===== src/rtl/neo_sdcmd_queue.sv =====
// neo_sdcmd_queue
// Sound-command mailbox between the 68K and the Z80 sound CPU, all in the
// CLK_24M domain. 68K commands are queued in a small FIFO; the Z80 sees the
// head byte on its port $x0 read and gets one NMI per queued command, with a
// fixed high gap between NMIs. The Z80's port $xC write is latched as a
// reply byte for the 68K.
//
// Ports:
//   CLK_24M     in   sole clock
//   nRESET      in   asynchronous active-low reset
//   nSDW        in   68K command write strobe (active low), data on M68K_DATA
//   nSDZ80R     in   Z80 port $x0 read strobe (active low); its rise pops
//   nSDZ80W     in   Z80 port $xC write strobe (active low), data on SDD_IN
//   nNMI_SET    in   Z80 port $x8 write strobe; SDA_L4=0 enables, 1 disables
//   SDD_OUT     out  FIFO head, or the last popped byte when empty
//   M68K_REPLY  out  last Z80 reply byte
//   nZ80NMI     out  registered NMI, low while the FSM is in ASSERT
//   CMD_COUNT   out  FIFO occupancy
//   FIFO_FULL   out  occupancy equals DEPTH
//   OVERRUN     out  sticky: a command was dropped because the FIFO was full
//   DBG_STATE   out  FSM state (0 IDLE, 1 ASSERT, 2 GAP)
//
// Handshake: there is no valid/ready pair; each strobe is an asynchronous
// pulse held low for at least 5 clocks. A push is accepted unless the FIFO
// is full with no pop in the same cycle; a pop is only accepted in ASSERT.
module neo_sdcmd_queue #(
  parameter int DEPTH      = 4,
  parameter int GAP_CYCLES = 48
) (
  input  logic                     CLK_24M,
  input  logic                     nRESET,
  input  logic                     nSDW,
  input  logic [7:0]               M68K_DATA,
  input  logic                     nSDZ80R,
  input  logic                     nSDZ80W,
  input  logic                     nNMI_SET,
  input  logic                     SDA_L4,
  input  logic [7:0]               SDD_IN,
  output logic [7:0]               SDD_OUT,
  output logic [7:0]               M68K_REPLY,
  output logic                     nZ80NMI,
  output logic [$clog2(DEPTH):0]   CMD_COUNT,
  output logic                     FIFO_FULL,
  output logic                     OVERRUN,
  output logic [1:0]               DBG_STATE
);

  localparam int AW = $clog2(DEPTH);
  localparam int CW = AW + 1;
  localparam int GW = (GAP_CYCLES > 1) ? $clog2(GAP_CYCLES) : 1;
  localparam logic [GW-1:0] GAP_LOAD = GW'(GAP_CYCLES - 1);

  typedef enum logic [1:0] {
    IDLE   = 2'd0,
    ASSERT = 2'd1,
    GAP    = 2'd2
  } state_t;

  state_t        state;
  logic [GW-1:0] gap_cnt;
  logic          nmi_en;
  logic [7:0]    last;
  logic [AW-1:0] wr_ptr;
  logic [AW-1:0] rd_ptr;
  logic [7:0]    mem [DEPTH];

  // Strobe synchronizers: bit 0 nSDW, 1 nSDZ80R, 2 nSDZ80W, 3 nNMI_SET.
  logic [3:0] strb;
  logic [3:0] sync1;
  logic [3:0] sync2;
  logic [3:0] dly;
  logic [3:0] fall;
  logic [3:0] rise;

  assign strb = {nNMI_SET, nSDZ80W, nSDZ80R, nSDW};

  always_ff @(posedge CLK_24M or negedge nRESET) begin
    if (!nRESET) begin
      sync1 <= '1;
      sync2 <= '1;
      dly   <= '1;
    end else begin
      sync1 <= strb;
      sync2 <= sync1;
      dly   <= sync2;
    end
  end

  assign fall = ~sync2 & dly;
  assign rise = sync2 & ~dly;

  logic push_ev;
  logic pop;
  logic push_ok;

  assign push_ev = fall[0];
  // CMD_COUNT is never zero in ASSERT; the guard only keeps the pointers sane.
  assign pop     = rise[1] && (state == ASSERT) && (CMD_COUNT != '0);
  // A pop in the same cycle frees an entry, so a push into a full FIFO is kept.
  assign push_ok = push_ev && (!FIFO_FULL || pop);

  assign FIFO_FULL = (CMD_COUNT == CW'(DEPTH));
  assign SDD_OUT   = (CMD_COUNT != '0) ? mem[rd_ptr] : last;
  assign DBG_STATE = state;

  // Storage is deliberately not reset.
  always_ff @(posedge CLK_24M) begin
    if (push_ok) begin
      mem[wr_ptr] <= M68K_DATA;
    end
  end

  always_ff @(posedge CLK_24M or negedge nRESET) begin
    if (!nRESET) begin
      wr_ptr     <= '0;
      rd_ptr     <= '0;
      CMD_COUNT  <= '0;
      OVERRUN    <= 1'b0;
      last       <= 8'h00;
      M68K_REPLY <= 8'h00;
      nmi_en     <= 1'b0;
    end else begin
      if (push_ok) begin
        wr_ptr <= wr_ptr + 1'b1;
      end
      if (push_ev && !push_ok) begin
        OVERRUN <= 1'b1;
      end
      if (pop) begin
        rd_ptr <= rd_ptr + 1'b1;
        last   <= mem[rd_ptr];
      end
      case ({push_ok, pop})
        2'b10:   CMD_COUNT <= CMD_COUNT + 1'b1;
        2'b01:   CMD_COUNT <= CMD_COUNT - 1'b1;
        default: CMD_COUNT <= CMD_COUNT;
      endcase
      if (fall[2]) begin
        M68K_REPLY <= SDD_IN;
      end
      // Port $08 (A4=0) enables, port $18 (A4=1) disables.
      if (fall[3]) begin
        nmi_en <= ~SDA_L4;
      end
    end
  end

  // NMI sequencer. nZ80NMI is registered alongside the state so it is low
  // exactly while state is ASSERT.
  always_ff @(posedge CLK_24M or negedge nRESET) begin
    if (!nRESET) begin
      state   <= IDLE;
      gap_cnt <= '0;
      nZ80NMI <= 1'b1;
    end else begin
      case (state)
        IDLE: begin
          if ((CMD_COUNT != '0) && nmi_en) begin
            state   <= ASSERT;
            nZ80NMI <= 1'b0;
          end
        end
        ASSERT: begin
          if (pop) begin
            state   <= GAP;
            gap_cnt <= GAP_LOAD;
            nZ80NMI <= 1'b1;
          end else if (!nmi_en) begin
            // Command stays queued; it is re-signalled once re-enabled.
            state   <= IDLE;
            nZ80NMI <= 1'b1;
          end
        end
        GAP: begin
          // Leave on the cycle the counter reaches zero, so the line stays
          // high for exactly GAP_CYCLES clocks before the next assertion.
          if (gap_cnt != '0) begin
            gap_cnt <= gap_cnt - 1'b1;
          end
          if (gap_cnt <= GW'(1)) begin
            state <= IDLE;
          end
        end
        default: begin
          state   <= IDLE;
          nZ80NMI <= 1'b1;
        end
      endcase
    end
  end

endmodule


===== config.mk =====
export PLATFORM = asap7
export DESIGN_NAME = neo_sdcmd_queue
export DESIGN_NICKNAME = d
export VERILOG_FILES = /design/src/rtl/neo_sdcmd_queue.sv
export SDC_FILE = /design/constraint.sdc
export NUM_CORES = 1
export LEC_CHECK = 0
export BUFFER_PORTS_ARGS = -buffer_cell BUFx4_ASAP7_75t_R
export CAP_MARGIN = 10
export CELL_PAD_IN_SITES_DETAIL_PLACEMENT = 0
export CELL_PAD_IN_SITES_GLOBAL_PLACEMENT = 1
export CORE_ASPECT_RATIO = 2
export CORE_UTILIZATION = 30
export CORNER = WC
export DETAILED_ROUTE_END_ITERATION = 16
export GPL_ROUTABILITY_DRIVEN = 0
export HOLD_SLACK_MARGIN = 3.0
export PLACE_DENSITY = 0.55
export SETUP_SLACK_MARGIN = 5.0
export SYNTH_ARGS = -nofsm -noshare
export SYNTH_HDL_FRONTEND = slang
export SYNTH_SLANG_ARGS = --single-unit

===== constraint.sdc =====
# times in ps, capacitances in fF
create_clock -name CLK_24M -period 550 [get_ports CLK_24M]
set_input_delay 82.5 -clock CLK_24M [delete_from_list [all_inputs] [get_ports CLK_24M]]
set_output_delay 82.5 -clock CLK_24M [all_outputs]
set_load 10 [all_outputs]

==> results.toml, run 1 <==
[timing]
period_minus_slack_ps = 534
max-slew-margin-rel = 0.340
final_hold_viol_count = 0
worst_pin_slew_ps = 211
rsz0062_at_grt = "true"
timing.final.crit_share = 0.970
max_freq_ghz = 1.87
finalMaxSlewViolations = 0
setup_violations = 0
clock_skew_ps = 7.34

[critical_path]
r2r_start = "DBG_STATE[1]"
worstPathCellList = "BUFx6f, BUFx6f, OA211x2, AO21x1, OA21x2, BUFx6f"
endpoint_kind = "output port"
cp_top_family = "compound AO/OA/AOI/OAI gates"
arrival_ps = 451
crit_buf_inv = 3
start_kind = "flip-flop"
reg2reg_slack_ps = 103
reg2reg_to = "mem[3][3]"
r2r_cells = 5
cp_slowest_cell = "DFFASRHQNx1"
cpMostUsedCell = "BUFx6f"
crit_path_max_incr_delay_ps = 110
crit_fanout = 8
path_class = "reg -> out"
crit_path_start = "rd_ptr[0]"
required_ps = 468

[global_route]
grt_pass1_wl_um = 1760
grt_start_max_net_pins = 47
grt_util_all_layers = 0.0575
grt_pass1_vias = 3316
overflow = 0

[drt]
firstDrtPassIters = 2
drc = 0
drt-total-wl_um = 1150
routedWlPerCell_um = 1.82
vias = 3685
viasPerCell = 5.84
drt_iter0_markers = 84
antenna_left = 0

[job]
maxCapViolCount = 0

[die]
die_w_um = 11.6
fp-row-count = 70
io_pins = 47
coreArea_um2 = 180
die_h_um = 21.1
start_util = 0.306
die-area_um2 = 245

[power]
finalPower_uw = 741
internal_power_uw = 431
vdd_drop_max_mv = 3.08
seq_power_share = 0.329
swShare = 0.418
power_frac_comb = 0.568
p_leak_nw = 647
power.switching_uw = 309
p_clk_frac = 0.103
power_density_nw_per_um2 = 11000

[logic_synthesis]
avgSynthCellArea_um2 = 0.142
synth.distinct_cells = 35
synthCells = 388
ys_seq_elements = 78
yosysWarnings = 1
syn_area_um2 = 55.0
ys_seq_area_frac = 0.487

[finish]
area_growth_pct = 22.7
drive_gt1_frac = 0.330
antenna_cells = 0
fin_area_um2 = 67.4
fin_cells = 631
nFillCells = 878
multiInputGateArea_um2 = 23.2
fin_util = 0.375
register_area_um2 = 26.8
nets = 509

[placed_design]
hpwl_um = 820
io_buffers = 46
dp.cells = 602
placed_area_um2 = 64.1

[cts]
h-tree-depth = 3
max-clock-path-buffers = 2
cts_num_sinks = 78
cts_tree = "done"
root_buffer = "BUFx4"
cts_buffers = 9
clk_latency_ps = 93
cts.reportedPaths.clkPinSlew_ps = 39

[worst_hold_path]
holdCritPathClass = "in -> async"

[status]
status = "completed"
-- per-layer routing --
| metal | track usage | share of wire | vias to the layer above | wire length, um |
|---|---|---|---|---|
| M1 | - | - | 1432 | - |
| M2 | 0.116 | 0.37 | 2091 | 424 |
| M3 | 0.125 | 0.56 | 135 | 643 |
| M4 | 0.0161 | 0.048 | 27 | 55 |
| M5 | 0.0212 | 0.024 | 0 | 28 |
| M6 | 0 | 0 | 0 | 0 |
| M7 | 0 | 0 | - | 0 |
-- synthesized netlist by cell type --
library cell	number	share of area
OAI22x1	2	0.0053
DFFHQNx1	32	0.17
BUFx2	16	0.021
OR4x1	33	0.061
OR3x1	2	0.0032
INVx1	65	0.052
AO21x1	30	0.048
NAND3x1	2	0.0058
BUFx3	4	0.0064
OA211x2	9	0.019
TIEHIx1	1	0.00080
AOI211x1	2	0.0064
AND3x1	6	0.0096
AO22x1	1	0.0024
DFFASRHQNx1	46	0.32
NOR2x2	1	0.0027
OR2x2	3	0.0048
AO32x1	1	0.0021
XNOR2x1	1	0.0032
NOR3x2	4	0.021
AOI21x1	1	0.0021
OR5x1	1	0.0021
BUFx12f	1	0.0048
OA22x2	1	0.0027
BUFx6f	2	0.0053
NOR2x1	21	0.033
OAI21x1	3	0.0064
AOI22x1	1	0.0027
OA21x2	51	0.095
XNOR2x2	7	0.020
AND4x1	3	0.0056
AND2x4	1	0.0027
AND2x2	3	0.0048
NAND2x2	1	0.0027
NAND2x1	30	0.048
-- state kept, by name, summed over array words and instances (netlist names) --
signal	count
mem	32
M68K_REPLY	8
last	8
gap_cnt	6
dly	4
sync1	4
sync2	4
CMD_COUNT	3
DBG_STATE	2
rd_ptr	2
wr_ptr	2
OVERRUN	1
nZ80NMI	1
nmi_en	1
-- metrics by stage --
step                setup slack (ps)  hold WS [ps]  setup TNS, ps
floorplan                        127          39.7              0
global placement                84.6          68.0              0
detailed placement              81.6          68.7              0
CTS                             7.26          17.1              0
global route                   -1.52          13.0          -1.52
finish                          16.3          19.4              0
-- worst max path at each step --
stage | to | slack [ps] | cells past startpoint
after floorplan | SDD_OUT[3] | 127 | 6
after global placement | SDD_OUT[1] | 85 | 6
after detailed placement | SDD_OUT[1] | 82 | 6
after CTS | SDD_OUT[1] | 7 | 6
after global routing | SDD_OUT[1] | -2 | 6
final | SDD_OUT[1] | 16 | 6
-- layout make-up --
| type | count | share of cell area |
|---|---|---|
| Tie cell | 46 | 0.0298 |
| Sequential cell | 78 | 0.397 |
| Multi-Input combinational cell | 221 | 0.345 |
| Inverter | 65 | 0.0422 |
| Clock inverter | 4 | 0.00433 |
| Tap cell | 140 | 0.0606 |
| Timing Repair Buffer | 65 | 0.104 |
| Clock buffer | 12 | 0.0175 |
-- cells in the final DEF (no fill, tap or decap), types with 13 or more instances in the layout --
cell,instances
INVx1,65
OA21x2,51
BUFx4,47
DFFASRHQNx1,46
TIEHIx1,46
OR4x1,33
DFFHQNx1,32
AO21x1,30
NAND2x1,30
NOR2x1,21
BUFx2,13
-- power by group through the flow --
stage               registers, mW  clock network, mW  logic, mW
floorplan                   0.242                  0      0.325
global placement            0.254                  0      0.383
detailed placement          0.254                  0      0.384
CTS                         0.244             0.0782      0.395
global route                0.247             0.0822      0.439
finish                      0.244             0.0761      0.420
-- repair_timing --
item / CTS / global route
gates resized for setup: 6 / 24
gates cloned: 0 / 3
hold buffers: 4 / 0
setup endpoints to repair: 8 / 8
setup buffers: 3 / 3
hold endpoints to repair: 4 / 0
-- kinds of logic (layout without fill, tap and decap cells) --
kind of cell,after synthesis,in the layout,share of synthesized area
flip-flops,78,78,0.487
AO/OA/AOI/OAI,102,102,0.192
XOR/XNOR,8,8,0.0236
AND/OR/NAND/NOR,111,111,0.207
buffers and inverters,88,146,0.0894
other,1,46,0.000796
Power figures use the tool's default switching activity.
==> run 2, diff against run 1 <==
==> constraint.sdc (replaced) <==
# times in ps, capacitances in fF
create_clock -name CLK_24M -period 590 [get_ports CLK_24M]
set_input_delay 88.5 -clock CLK_24M [delete_from_list [all_inputs] [get_ports CLK_24M]]
set_output_delay 88.5 -clock CLK_24M [all_outputs]
set_load 10 [all_outputs]
==> results.toml, run 2 (same netlist as run 1, synthesis figures left out) <==
[global_route]
grtUsagem4 = 0.0176
grt_util_all_layers = 0.0550
grt_start_max_net_pins = 47
m2_usage = 0.110
m3_usage = 0.119
overflow = 0
grt_pass1_vias = 3359
grt_pass1_wl_um = 1710
grt_busiest_layer = "M3"

[timing]
rsz0062_at_grt = "false"
worst_pin_slew_ps = 221
timing.final.crit_share = 0.944
holdWs_ps = 30.0
max_freq_ghz = 1.80
tns_ps = 0
final_hold_viol_count = 0
period_minus_slack_ps = 557
worst_slack_ps = 33.0
max-slew-margin-rel = 0.309
finalMaxSlewViolations = 0
clock_skew_ps = 6.21
setup_violations = 0

[critical_path]
required_ps = 501
crit_fanout = 34
start_kind = "flip-flop"
cp_slowest_cell = "DFFASRHQNx1"
crit_path_max_incr_delay_ps = 86
worstPathCellList = "BUFx5, NAND2x1, OA211x2, AO21x1, OA21x2, BUFx4"
reg2reg_slack_ps = 126
path_class = "reg -> out"
endpoint_kind = "output port"
arrival_ps = 468

[drt]
drc = 0
viasPerCell = 5.66
routedWlPerCell_um = 1.69
drt_iter0_markers = 71
antenna_left = 0
drt-total-wl_um = 1070
vias = 3581
firstDrtPassIters = 4

[cts]
cts_num_sinks = 78
max-clock-path-buffers = 2
cts.reportedPaths.clkPinSlew_ps = 38
cts_buffers = 9
h-tree-depth = 3
root_buffer = "BUFx4"
clk_latency_ps = 92
cts_tree = "done"

[power]
p_leak_nw = 638
finalPower_uw = 675
power_frac_comb = 0.541
vdd_drop_max_mv = 2.50
power_density_nw_per_um2 = 10100
seq_power_share = 0.337
power.switching_uw = 278
internal_power_uw = 396
p_clk_frac = 0.121
swShare = 0.412

[finish]
area_growth_pct = 22.2
nets = 511
fin_util = 0.374
antenna_cells = 0
largest_reg_flops = 32
fin_cells = 633
top_register = "mem"
drive_gt1_frac = 0.333
nFillCells = 954
final_cell_mix = "INVx1, BUFx4, OA21x2, DFFASRHQNx1, TIEHIx1"
final_common_cell = "INVx1"
fin_area_um2 = 67.1
reg_top3 = "mem (32), M68K_REPLY (8), last (8)"

[die]
die_h_um = 21.1
die_w_um = 11.6
io_pins = 47
fp-row-count = 70
coreArea_um2 = 180
die-area_um2 = 245
start_util = 0.306

[placed_design]
placed_area_um2 = 64.2
io_buffers = 46
dp.cells = 603
hpwl_um = 784
place_ws_ps = 119

[worst_hold_path]
holdCritPathClass = "in -> reg"

[status]
status = "completed"

[job]
maxCapViolCount = 0
[run 2: worst paths after layout]
path | endpoint | start | cells after the start
setup reg to reg | last[4] | CMD_COUNT[2] | 6
hold reg to reg | sync2[1] | sync1[1] | 1
min in group asynchronous | M68K_REPLY[2] | nRESET | 1
setup / recovery | SDD_OUT[5] | rd_ptr[0] | 6
hold / removal | sync1[2] | nSDZ80W | 2
max in group asynchronous | dly[0] | nRESET | 1
[run 2: layout make-up]
class	count	area, um2	area share
Tie cell	46	2.01	0.0300
Clock buffer	14	1.65	0.0245
Inverter	65	2.84	0.0423
Timing Repair Buffer	67	6.42	0.0955
Multi-Input combinational cell	221	23.2	0.346
Tap cell	140	4.08	0.0608
Sequential cell	78	26.8	0.399
Clock inverter	2	0.146	0.00217
[run 2: worst max-delay path: cells and delay by family (launching register included)]
kind	cells	cell delay, ps
AO/OA/AOI/OAI	3	135
buffers and inverters	2	124
flip-flops	1	86
AND/OR/NAND/NOR	1	22
[run 2: per-layer routing]
layer / wire length, um / vias up
M1: - / 1435
M2: 411 / 2019
M3: 583 / 103
M4: 45 / 24
M5: 27 / 0
M6: 0 / 0
M7: 0 / -
[run 2: repair_timing]
item	in CTS	in global routing
endpoints found under the setup margin	0	8
setup buffers	0	10
hold buffers	4	0
hold endpoints to repair	4	0
resized for setup	0	3
[run 2: power by group through the flow]
stage	registers, mW	logic (mW)	clock network, mW
detailed placement	0.236	0.356	0
finish	0.228	0.366	0.0820
CTS	0.232	0.357	0.0836
global route	0.231	0.384	0.0878
floorplan	0.226	0.303	0
global placement	0.236	0.355	0
==> run 3, diff against run 2 <==
--- a/config.mk
+++ b/config.mk
@@ -5,7 +5,8 @@
 export SDC_FILE = /design/constraint.sdc
 export NUM_CORES = 1
 export LEC_CHECK = 0
-export BUFFER_PORTS_ARGS = -buffer_cell BUFx4_ASAP7_75t_R
+export ABC_AREA = 1
+export BUFFER_PORTS_ARGS = -buffer_cell BUFx2_ASAP7_75t_R
 export CAP_MARGIN = 10
 export CELL_PAD_IN_SITES_DETAIL_PLACEMENT = 0
 export CELL_PAD_IN_SITES_GLOBAL_PLACEMENT = 1
@@ -15,7 +16,8 @@
 export DETAILED_ROUTE_END_ITERATION = 16
 export GPL_ROUTABILITY_DRIVEN = 0
 export HOLD_SLACK_MARGIN = 3.0
-export PLACE_DENSITY = 0.55
+export PLACE_DENSITY = 0.54
+export RECOVER_POWER = 25
 export SETUP_SLACK_MARGIN = 5.0
 export SYNTH_ARGS = -nofsm -noshare
 export SYNTH_HDL_FRONTEND = slang
==> results.toml, run 3 <==
[status]
status = "completed"

[timing]
max_freq_ghz = 1.78
max-slew-margin-rel = 0.424
clock_skew_ps = 6.41
finalMaxSlewViolations = 0
setup_violations = 0
tns_ps = 0
rsz0062_at_grt = "false"
timing.final.crit_share = 0.951
final_hold_viol_count = 0
worst_pin_slew_ps = 184
period_minus_slack_ps = 561

[placed_design]
io_buffers = 46
placed_area_um2 = 62.5
dp.cells = 587
hpwl_um = 693

[cts]
root_buffer = "BUFx4"
clk_latency_ps = 94
max-clock-path-buffers = 2
cts_tree = "done"
cts_buffers = 9
cts_num_sinks = 78
h-tree-depth = 3
cts.reportedPaths.clkPinSlew_ps = 40

[power]
vdd_drop_max_mv = 3.54
internal_power_uw = 349
p_leak_nw = 593
swShare = 0.441
seq_power_share = 0.371
power_density_nw_per_um2 = 9670
power.switching_uw = 275
power_frac_comb = 0.503
p_clk_frac = 0.125

[logic_synthesis]
ys_seq_area_frac = 0.492
netlist.area_leader.share = 0.320
synth.distinct_cells = 28
yosys_most_used_dff = "DFFASRHQNx1"
yosysWarnings = 1
avgSynthCellArea_um2 = 0.150
synthCells = 364
yosysMostFrequentCell = "NAND2x1"
synth_commonest_cells = "NAND2x1, DFFASRHQNx1, OAI21x1, AO21x1, INVx1"
ys_seq_elements = 78
synth_top_cell_by_area = "DFFASRHQNx1"
synthTopCellsByArea = "DFFASRHQNx1, DFFHQNx1, OAI21x1"
syn_area_um2 = 54.5
async_flop_share = 0.590

[critical_path]
path_class = "reg -> out"
start_kind = "flip-flop"
r2r_start = "CMD_COUNT[1]"
endpoint_kind = "output port"
r2r_cells = 8
required_ps = 501
arrival_ps = 472
reg2reg_to = "mem[1][3]"
reg2reg_slack_ps = 100
crit_fanout = 17

[drt]
drt-total-wl_um = 970
vias = 3288
viasPerCell = 5.39
antenna_left = 0
drt_iter0_markers = 45
firstDrtPassIters = 3
routedWlPerCell_um = 1.59
drc = 0

[finish]
fin_area_um2 = 64.6
nets = 488
antenna_cells = 0
drive_gt1_frac = 0.300
final_cell_mix = "BUFx2, NAND2x1, DFFASRHQNx1, TIEHIx1, OAI21x1"
largest_reg_flops = 32
fin_util = 0.362
fin_cells = 610
final_common_cell = "BUFx2"
area_growth_pct = 18.7
reg_top3 = "mem (32), M68K_REPLY (8), last (8)"
top_register = "mem"

[die]
coreArea_um2 = 179
io_pins = 47
die_h_um = 21.1
die_w_um = 11.5
die-area_um2 = 243
start_util = 0.305
fp-row-count = 70

[global_route]
m3_usage = 0.102
grt_pass1_vias = 3142
m2_usage = 0.117
grt_util_all_layers = 0.0525
grt_busiest_layer = "M2"
grt_pass1_wl_um = 1580
overflow = 0
grt_start_max_net_pins = 25
grtUsagem4 = 0.0157

[job]
maxCapViolCount = 0

[worst_hold_path]
holdCritPathClass = "in -> async"
==> run 3: cell types whose count changed in the layout (fill, tap and decap cells not counted), sizes merged, moves of 10 or more <==
cell	delta
AND2	+25
AO21	+10
AOI21	+19
INV	-25
NAND2	+28
OA21	-42
OAI21	+39
OR4	-33
==> run 3: kinds of logic (layout without fill, tap and decap cells) <==
group / after synthesis / in the layout / synth area share
AO/OA/AOI/OAI: 113 / 113 / 0.221
AND/OR/NAND/NOR: 113 / 113 / 0.201
flip-flops: 78 / 78 / 0.492
buffers and inverters: 53 / 114 / 0.0685
XOR/XNOR: 6 / 6 / 0.0177
other: 1 / 46 / 0.000803
==> run 3: worst max-delay path, stage by stage (launching register included) <==
cell and delay, ps:
DFFASRHQNx1 105, BUFx2 74, AO21x1 48, AO21x1 33
AND2x2 37, AOI21x1 18, BUFx2 60
==> run 3: what timing repair did <==
action,in CTS,in global routing
pin swaps,0,1
resized for setup,2,1
hold buffers,4,0
setup endpoints to repair,8,8
setup buffers,1,2
cloned,0,0
endpoints found under the hold margin,4,0
==> run 3: routing by layer <==
layer / up-vias / wire length, um
M1: 1324 / -
M2: 1842 / 401
M3: 85 / 488
M4: 37 / 42
M5: 0 / 37
M6: 0 / 0
M7: - / 0
==> run 3: cell type report <==
class                      count  area (um2)
sequential                    78        26.8
timing repair buffer          60        4.42
multi-input combinational    232        23.9
tap                          140        4.08
inverter                      38        1.75
fill                         927         114
clock buffer                  12        1.36
tie                           46        2.01
clock inverter                 4       0.335
==> run 3: how the worst max path moves through the flow <==
stage,from,to,slack (ps),cells after the start
after floorplan,CMD_COUNT[2],SDD_OUT[0],115,5
after global placement,CMD_COUNT[0],SDD_OUT[4],77,6
after detailed placement,CMD_COUNT[0],SDD_OUT[6],72,6
after CTS,rd_ptr[1],SDD_OUT[3],13,6
after global routing,rd_ptr[1],SDD_OUT[3],6,6
final,rd_ptr[1],SDD_OUT[3],29,6
==> run 3: stage by stage <==
step	hold WS (ps)	power, mW	setup WS (ps)
after floorplan	45.7	0.504	115
after global placement	67.7	0.552	77.1
after detailed placement	68.6	0.553	71.6
after CTS	11.3	0.632	12.8
after global routing	7.95	0.651	5.72
final	16.7	0.625	29.0
==> run 3: power groups by stage <==
stage / combinational [mW] / clock (mW) / sequential, mW
after detailed placement: 0.315 / 0 / 0.238
final: 0.314 / 0.0784 / 0.232
after CTS: 0.318 / 0.0812 / 0.232
after global placement: 0.315 / 0 / 0.238
after floorplan: 0.271 / 0 / 0.233
after global routing: 0.331 / 0.0848 / 0.235
